$ cat config.mk
export PLATFORM = asap7
export DESIGN_NAME = tx_packet_fsm
export DESIGN_NICKNAME = d
export VERILOG_FILES = /design/src/rtl/tx_packet_fsm.sv
export SDC_FILE = /design/constraint.sdc
export NUM_CORES = 1
export LEC_CHECK = 0
export BUFFER_PORTS_ARGS = -buffer_cell BUFx4_ASAP7_75t_R
export CAP_MARGIN = 20
export CORE_MARGIN = 2.5
export CORE_UTILIZATION = 45
export CORNER = TC
export CTS_BUF_LIST = BUFx2_ASAP7_75t_R
export DETAILED_ROUTE_END_ITERATION = 6
export GPL_TIMING_DRIVEN = 0
export PLACE_DENSITY = 0.69
export SYNTH_ARGS = -nofsm -noshare
export SYNTH_HDL_FRONTEND = slang
export SYNTH_SLANG_ARGS = --single-unit
$ cat constraint.sdc
# times in ps, capacitances in fF
create_clock -name clk -period 710 [get_ports clk]
set_input_delay 35.5 -clock clk [delete_from_list [all_inputs] [get_ports clk]]
set_output_delay 35.5 -clock clk [all_outputs]
set_load 5 [all_outputs]
$ cat src/rtl/tx_packet_fsm.sv
// rtl/tx_packet_fsm.sv - packet transmit sequencer: SYNC, PID, data, CRC16, EOP
// Optional CRC-16/USB generator over the data bytes is enabled by TX_CRC16_GEN_EN.
module tx_packet_fsm (
    input  logic       clk,
    input  logic       n_rst,
    input  logic       tx_start,
    input  logic [2:0] tx_packet,
    input  logic [6:0] buffer_occupancy,
    input  logic [7:0] tx_data,
    input  logic       byte_done,
    input  logic       eop_done,
    output logic [7:0] tx_byte,
    output logic       tx_load,
    output logic       get_tx_data,
    output logic       tx_eop,
    output logic       tx_busy,
    output logic       tx_done,
    output logic       tx_error
);

    typedef enum logic [2:0] {
        IDLE, SYNC, PID, DATA, CRC_LO, CRC_HI, EOP, DONE
    } state_t;

    state_t     state;
    state_t     next_state;
    logic [2:0] ptype;
    logic [6:0] remaining;
    logic       legal;
    logic       accept;
    logic       is_data;
    logic       load_next;
    logic       pop_next;
    logic       error_next;
    logic [7:0] byte_next;
    logic [7:0] pid_byte;
    logic [7:0] crc_lo;
    logic [7:0] crc_hi;

    assign legal   = (tx_packet >= 3'd1) && (tx_packet <= 3'd5) &&
                     ((tx_packet >= 3'd3) || (buffer_occupancy <= 7'd64));
    assign accept  = (state == IDLE) && tx_start && legal;
    assign is_data = (ptype == 3'd1) || (ptype == 3'd2);

    always_comb begin
        pid_byte = 8'h00;
        case (ptype)
            3'd1:    pid_byte = 8'hC3;
            3'd2:    pid_byte = 8'h4B;
            3'd3:    pid_byte = 8'hD2;
            3'd4:    pid_byte = 8'h5A;
            3'd5:    pid_byte = 8'h1E;
            default: pid_byte = 8'h00;
        endcase
    end

`ifdef TX_CRC16_GEN_EN
    logic [15:0] crc;

    // Reflected CRC-16 (0xA001), one byte, LSB first to match wire order.
    function automatic logic [15:0] crc16_byte(input logic [15:0] c, input logic [7:0] d);
        logic [15:0] r;
        r = c ^ {8'h00, d};
        for (int i = 0; i < 8; i++) begin
            r = r[0] ? ((r >> 1) ^ 16'hA001) : (r >> 1);
        end
        return r;
    endfunction

    always_ff @(posedge clk or negedge n_rst) begin
        if (!n_rst) begin
            crc <= 16'hFFFF;
        end else if (accept) begin
            crc <= 16'hFFFF;
        end else if (pop_next) begin
            crc <= crc16_byte(crc, tx_data);
        end
    end

    assign crc_lo = ~crc[7:0];
    assign crc_hi = ~crc[15:8];
`else
    assign crc_lo = 8'h00;
    assign crc_hi = 8'h00;
`endif

    always_ff @(posedge clk or negedge n_rst) begin
        if (!n_rst) begin
            state       <= IDLE;
            tx_byte     <= 8'h00;
            tx_load     <= 1'b0;
            get_tx_data <= 1'b0;
            tx_error    <= 1'b0;
            ptype       <= 3'd0;
            remaining   <= 7'd0;
        end else begin
            state       <= next_state;
            tx_byte     <= byte_next;
            tx_load     <= load_next;
            get_tx_data <= pop_next;
            tx_error    <= error_next;
            if (accept) begin
                ptype     <= tx_packet;
                remaining <= (tx_packet <= 3'd2) ? buffer_occupancy : 7'd0;
            end else if (pop_next) begin
                remaining <= remaining - 7'd1;
            end
        end
    end

    // Loads are decided here and registered, so tx_load lands in the first cycle of each state.
    always_comb begin
        next_state = state;
        load_next  = 1'b0;
        pop_next   = 1'b0;
        error_next = 1'b0;
        byte_next  = tx_byte;
        case (state)
            IDLE: begin
                if (tx_start) begin
                    if (legal) begin
                        next_state = SYNC;
                        load_next  = 1'b1;
                        byte_next  = 8'h80;
                    end else begin
                        error_next = 1'b1;
                    end
                end
            end
            SYNC: begin
                if (byte_done) begin
                    next_state = PID;
                    load_next  = 1'b1;
                    byte_next  = pid_byte;
                end
            end
            PID, DATA: begin
                if (byte_done) begin
                    if (!is_data) begin
                        next_state = EOP;
                    end else if (remaining != 7'd0) begin
                        next_state = DATA;
                        load_next  = 1'b1;
                        pop_next   = 1'b1;
                        byte_next  = tx_data;
                    end else begin
                        next_state = CRC_LO;
                        load_next  = 1'b1;
                        byte_next  = crc_lo;
                    end
                end
            end
            CRC_LO: begin
                if (byte_done) begin
                    next_state = CRC_HI;
                    load_next  = 1'b1;
                    byte_next  = crc_hi;
                end
            end
            CRC_HI: begin
                if (byte_done) begin
                    next_state = EOP;
                end
            end
            EOP: begin
                if (eop_done) begin
                    next_state = DONE;
                end
            end
            DONE:    next_state = IDLE;
            default: next_state = IDLE;
        endcase
    end

    always_comb begin
        tx_busy = (state != IDLE) && (state != DONE);
        tx_done = (state == DONE);
        tx_eop  = (state == EOP);
    end

endmodule

==> flow_metrics.env, run 1 <==
export IMPL_status="completed"
export IMPL_start_util_pct=47.0
export IMPL_path_clk_slew_ps=45
export IMPL_yosys_warnings=1
export IMPL_path_cells="AND4x2 > AOI211x1 > NAND2x2 > INVx4 > OA22x2 > OAI22x1"
export IMPL_grt_pass1_wl_um=824
export IMPL_fmax_mhz=3120
export IMPL_final_util_pct=60.1
export IMPL_cts_max_level=1
export IMPL_core_area_um2=50.4
export IMPL_diodes=0
export IMPL_cts_tree="done"
export IMPL_syn_area_um2=23.7
export IMPL_synth_seq_cells=24
export IMPL_async_flop_share_pct=100
export IMPL_overflow=0
export IMPL_cts_setup_buffers=0
export IMPL_dieArea_um2=150
export IMPL_final_nets=269
export IMPL_clock_skew_ps=5.30
export IMPL_wl_per_cell_um=1.72
export IMPL_postCtsHoldBufs=1
export IMPL_cts_sink_count=24
export IMPL_rows=26
export IMPL_ir_drop_uv=1660
export IMPL_cp_slowest_cell="DFFASRHQNx1"
export IMPL_wl_m2_um=210
export IMPL_setup_viol=0
export IMPL_synthCells=180
export IMPL_drv_slew=0
export IMPL_hold_viol=0
export IMPL_worstPathRequired_ps=747
export IMPL_grt_total_usage_pct=4.18
export IMPL_yosys_most_used_dff="DFFASRHQNx1"
export IMPL_ios=37
export IMPL_drive_gt1_share_pct=37.1
export IMPL_final_cell_mix="BUFx4, INVx1, DFFASRHQNx1, TIEHIx1, AO21x1"
export IMPL_cts_root_buf="BUFx2"
export IMPL_critPathMaxFanout=10
export IMPL_wl_um=512
export IMPL_cp_buffers_inverters=1
export IMPL_yosys_cell_types_count=34
export IMPL_first_pass_iters=2
export IMPL_route_detailed_drc=0
export IMPL_instances_no_fill=297
export IMPL_syn2layout_area_growth_pct=28.0
export IMPL_startpoint_type="register"
export IMPL_worstSetupPathType="register to register"
export IMPL_cp_top_family="compound AO/OA/AOI/OAI gates"
export IMPL_dp_final_hpwl_um=408
export IMPL_final_common_cell="BUFx4"
export IMPL_slew_headroom_pct=59.7
export IMPL_initialDrtViolationCount=58
export IMPL_placed_cells=291
export IMPL_fin_crit_sh_pct=45.2
export IMPL_grt_pass1_vias=1661
export IMPL_crit_path_end_kind="register"
export IMPL_cp_arrival_ps=358
export IMPL_m3_length_um=223
export IMPL_io_buffers=36
export IMPL_cts_buffer_depth=2
export IMPL_p_per_area_nw_per_um2=9120
export IMPL_min_period_ps=321
export IMPL_grt_max_degree=25
export IMPL_ys_seq_area_share_pct=38.4
export IMPL_die_w_um=12.3
export IMPL_die_y_um=12.3
export IMPL_maxCapViolations=0
export IMPL_gp_congestion=0.516
export IMPL_cp_slowest_stage_delay_ps=81
export IMPL_ant_nets=0
export IMPL_avgViaCountPerCell=6.08
export IMPL_avgSynthCellArea_um2=0.132
export IMPL_min_path_type="input port to register"
export IMPL_clk_latency_ps=51
export IMPL_worst_slew_pin_transition_ps=129
export IMPL_cts_buffers=3
export IMPL_rsz0062_at_grt="false"
export IMPL_vias=1805
export IMPL_leakage_nw=21.9
export IMPL_tns_ps=0
export IMPL_cts_resized=0
export IMPL_power_w=0.000277
export IMPL_dr_wl_m4_um=62
-- path summary, 6_finish.rpt --
kind                                     start            to  slack (ps)  cells after the start
setup / recovery                  remaining[4]  remaining[5]         389                      6
hold / removal             buffer_occupancy[1]  remaining[1]           7                      2
setup reg to reg                  remaining[4]  remaining[5]         389                      6
hold reg to reg                     tx_byte[4]    tx_byte[4]          55                      1
max in group asynchronous                n_rst      state[0]         672                      3
min in group asynchronous                n_rst       tx_load          15                      3
-- routing by layer --
metal | share of wire, % | track usage (%) | up-vias
M7 | 0 | 0 | -
M1 | - | - | 732
M3 | 44 | 7.34 | 94
M4 | 12 | 2.21 | 17
M5 | 3.1 | 1.22 | 0
M6 | 0 | 0 | 0
M2 | 41 | 9.65 | 962
-- Yosys cell counts (5+ instances only) --
| cell | n | area [um2] |
|---|---|---|
| AND2x2 | 10 | 0.875 |
| OR3x1 | 9 | 0.787 |
| BUFx2 | 7 | 0.510 |
| AND3x1 | 6 | 0.525 |
| DFFASRHQNx1 | 24 | 9.10 |
| OA21x2 | 11 | 1.12 |
| AO21x1 | 17 | 1.49 |
| AOI21x1 | 7 | 0.816 |
| NAND2x1 | 12 | 1.05 |
| AO32x1 | 5 | 0.583 |
| NOR2x1 | 9 | 0.787 |
| INVx1 | 25 | 1.09 |
| OA211x2 | 6 | 0.700 |
-- sequential cells by signal (all words and copies together) (netlist names) --
register / flops
get_tx_data: 1
ptype: 3
remaining: 7
state: 3
tx_byte: 8
tx_error: 1
tx_load: 1
-- per-stage QoR --
stage          hold slack [ps]  setup slack [ps]  cell area (um2)
2_1_floorplan             14.3               419             24.7
3_3_place_gp              49.2               388             29.9
3_5_place_dp              49.3               390             29.9
4_1_cts                  0.610               387             30.2
5_1_grt                   4.67               376             30.3
6_report                  6.93               389             30.3
-- power by group --
part	total (W)	internal, W	switching, W
Sequential	0.0000787	0.0000651	0.0000136
Clock	0.0000182	0.00000502	0.0000132
Combinational	0.000180	0.0000848	0.0000948
Total	0.000277	0.000155	0.000122
-- kinds of logic after synthesis --
logic type,count (synthesis),share of synthesized area [%]
AOI/OAI and AO/OA,56,26.4
xor gates and xnor gates,5,3.45
buffers and inverters,33,7.14
and+or+nand+nor,61,24.4
other,1,0.185
DFF,24,38.4
-- final cells by class --
cell class	instances	area, um2
Buffer	7	0.510
Clock buffer	3	0.219
Clock inverter	1	0.0729
Fill cell	306	20.1
Inverter	26	1.18
Multi-Input combinational cell	122	12.8
Sequential cell	24	9.10
Tap cell	52	1.52
Tie cell	24	1.05
Timing Repair Buffer	38	3.82
Power figures use the tool's default switching activity.
==> inputs of run 2 (changes only) <==
Settings changed: PLACE_DENSITY 0.69 to 0.71.
Clock period 710 ps to 280 ps, I/O delays scaled along.
==> run 2 against run 1 <==
Net effect:
- worst setup slack worse by 380 ps
- non-clock buffer count is 20 higher
- first-iteration DRC count is 53% lower
- register-to-register slack worse by 380 ps
- count of clock-buffer cells in the layout stayed put
- die area stayed put
- sequential share of layout area is 1.9 points lower
- combinational power grew to 2.8 times the previous value
- via count is 5.1% higher
- critical path type unchanged
- largest cell class unchanged
==> flow_metrics.env, run 2 (same netlist as run 1, synthesis figures left out) <==
export IMPL_cts_max_level=1
export IMPL_rsz0062_at_grt="false"
export IMPL_cts_sink_count=24
export IMPL_clk_latency_ps=51
export IMPL_leakage_nw=24.7
export IMPL_grt_pass1_vias=1745
export IMPL_dp_final_hpwl_um=408
export IMPL_maxCapViolations=0
export IMPL_fin_area_um2=32.4
export IMPL_vias=1897
export IMPL_dp_slack_ps=-38.9
export IMPL_diodes=0
export IMPL_dieArea_um2=150
export IMPL_top_register="tx_byte"
export IMPL_r2r_end="tx_byte[7]"
export IMPL_wl_um=545
export IMPL_cp_endpoint="tx_byte[7]"
export IMPL_largest_register_ff_count=8
export IMPL_cp_arrival_ps=323
export IMPL_ios=37
export IMPL_biggestRegsByFlops="tx_byte x8, remaining x7"
export IMPL_ir_drop_uv=4560
export IMPL_cts_root_buf="BUFx2"
export IMPL_route_detailed_drc=0
export IMPL_startpoint_type="register"
export IMPL_rows=26
export IMPL_final_nets=290
export IMPL_path_cells="AND4x2 > AOI211x1 > BUFx6f > AO222x2 > OA21x2 > AO21x1"
export IMPL_reg2reg_depth=6
export IMPL_fin_ws_ps=6.62
export IMPL_min_path_type="input port to register"
export IMPL_p_per_area_nw_per_um2=23000
export IMPL_reg2reg_slack_ps=7
export IMPL_fmax_mhz=3660
export IMPL_drive_gt1_share_pct=43.2
export IMPL_crit_path_end_kind="register"
export IMPL_drv_slew=0
export IMPL_cts_buffers=3
export IMPL_placed_cell_area_um2=29.9
export IMPL_path_clk_slew_ps=45
export IMPL_syn2layout_area_growth_pct=36.7
export IMPL_die_w_um=12.3
export IMPL_wl_per_cell_um=1.71
export IMPL_grt_total_usage_pct=4.42
export IMPL_start_util_pct=47.0
export IMPL_avgViaCountPerCell=5.97
export IMPL_status="completed"
export IMPL_overflow=0
export IMPL_worst_slew_pin_transition_ps=108
export IMPL_cp_slowest_cell="DFFASRHQNx1"
export IMPL_critPathMaxFanout=8
export IMPL_io_buffers=36
export IMPL_first_pass_iters=2
export IMPL_slew_headroom_pct=66.1
export IMPL_ant_nets=0
export IMPL_worstPathRequired_ps=330
export IMPL_cts_tree="done"
export IMPL_setup_viol=0
export IMPL_gp_congestion=0.514
export IMPL_worstSetupPathType="register to register"
export IMPL_final_cell_mix="BUFx4, INVx1, DFFASRHQNx1, TIEHIx1"
export IMPL_clock_skew_ps=5.28
export IMPL_min_period_ps=273
export IMPL_initialDrtViolationCount=27
export IMPL_core_area_um2=50.4
export IMPL_hold_viol=0
export IMPL_grt_pass1_wl_um=878
export IMPL_crit_path_start="remaining[5]"
export IMPL_r2r_start="remaining[5]"
export IMPL_die_y_um=12.3
export IMPL_grt_max_degree=25
export IMPL_cts_buffer_depth=2
export IMPL_final_common_cell="BUFx4"
export IMPL_fin_crit_sh_pct=97.6
export IMPL_cp_slowest_stage_delay_ps=71
export IMPL_num_fill_cells=299
-- run 2: cell count changes in the layout (fill, tap and decap cells not counted) --
cell / before / now
BUFx6f: 0 / 2
BUFx3: 0 / 12
NOR2x2: 0 / 2
AND4x1: 3 / 2
AND4x2: 2 / 3
NOR2x1: 9 / 8
INVx2: 0 / 1
BUFx2: 12 / 17
INVx1: 25 / 24
BUFx4f: 0 / 1
-- run 2: metrics by stage --
| step | utilization (%) | cells | total power [W] | hold slack [ps] | setup TNS (ps) |
|---|---|---|---|---|---|
| 4_1_cts | 63.1 | 312 | 0.000740 | 0.0152 | 0 |
| 5_1_grt | 64.2 | 318 | 0.000779 | 1.72 | 0 |
| 2_1_floorplan | - | 203 | 0.000569 | -7.16 | -38.7 |
| 3_5_place_dp | 59.3 | 291 | 0.000662 | 28.0 | -409 |
| 6_report | 64.2 | 318 | 0.000746 | 4.19 | 0 |
| 3_3_place_gp | 59.3 | 291 | 0.000660 | 27.9 | -409 |
-- run 2: per-layer routing --
layer | global-route usage [%] | wire length, um | vias up
M4 | 2.13 | 59 | 17
M6 | 0 | 0 | 0
M2 | 10.2 | 220 | 1021
M5 | 1.22 | 20 | 0
M7 | 0 | 0 | -
M3 | 7.94 | 244 | 83
M1 | - | - | 776
-- run 2: what timing repair did --
action,in CTS,in global routing
setup endpoints to repair,18,17
resized for setup,6,3
setup buffers,9,3
pin swaps,3,1
cloned,0,1
hold buffers,8,4
endpoints found under the hold margin,30,4
-- run 2: worst max-delay path: cells and delay by family (launching register included) --
family / cells / cell delay (ps)
simple gates: 1 / 46
flops: 1 / 71
buf+inv: 1 / 33
compound gates: 4 / 120
-- run 2: cell type report --
cell class | instances | area [um2] | share of cell area (%)
tie cells | 24 | 1.05 | 3.24
inverters | 26 | 1.20 | 3.69
multi-input cells | 123 | 13.1 | 40.4
flip-flops and latches | 24 | 9.10 | 28.1
repair buffers | 60 | 5.69 | 17.6
clock inverters | 1 | 0.0729 | 0.225
clock buffers | 3 | 0.219 | 0.676
plain buffers | 5 | 0.467 | 1.44
well taps | 52 | 1.52 | 4.68
-- run 2: worst min-delay path by stage --
| stage | start | to | depth (start not counted) |
|---|---|---|---|
| 4_1_cts | tx_start | tx_error | 3 |
| 2_1_floorplan | n_rst | get_tx_data | 0 |
| 5_1_grt | tx_packet[0] | ptype[0] | 3 |
| 3_3_place_gp | n_rst | tx_load | 1 |
| 3_5_place_dp | n_rst | tx_load | 1 |
| 6_report | tx_data[4] | tx_byte[4] | 4 |
-- run 2: where the power goes --
part	internal [W]	switching [W]
clock network	0.0000127	0.0000330
registers	0.000165	0.0000263
logic	0.000247	0.000262
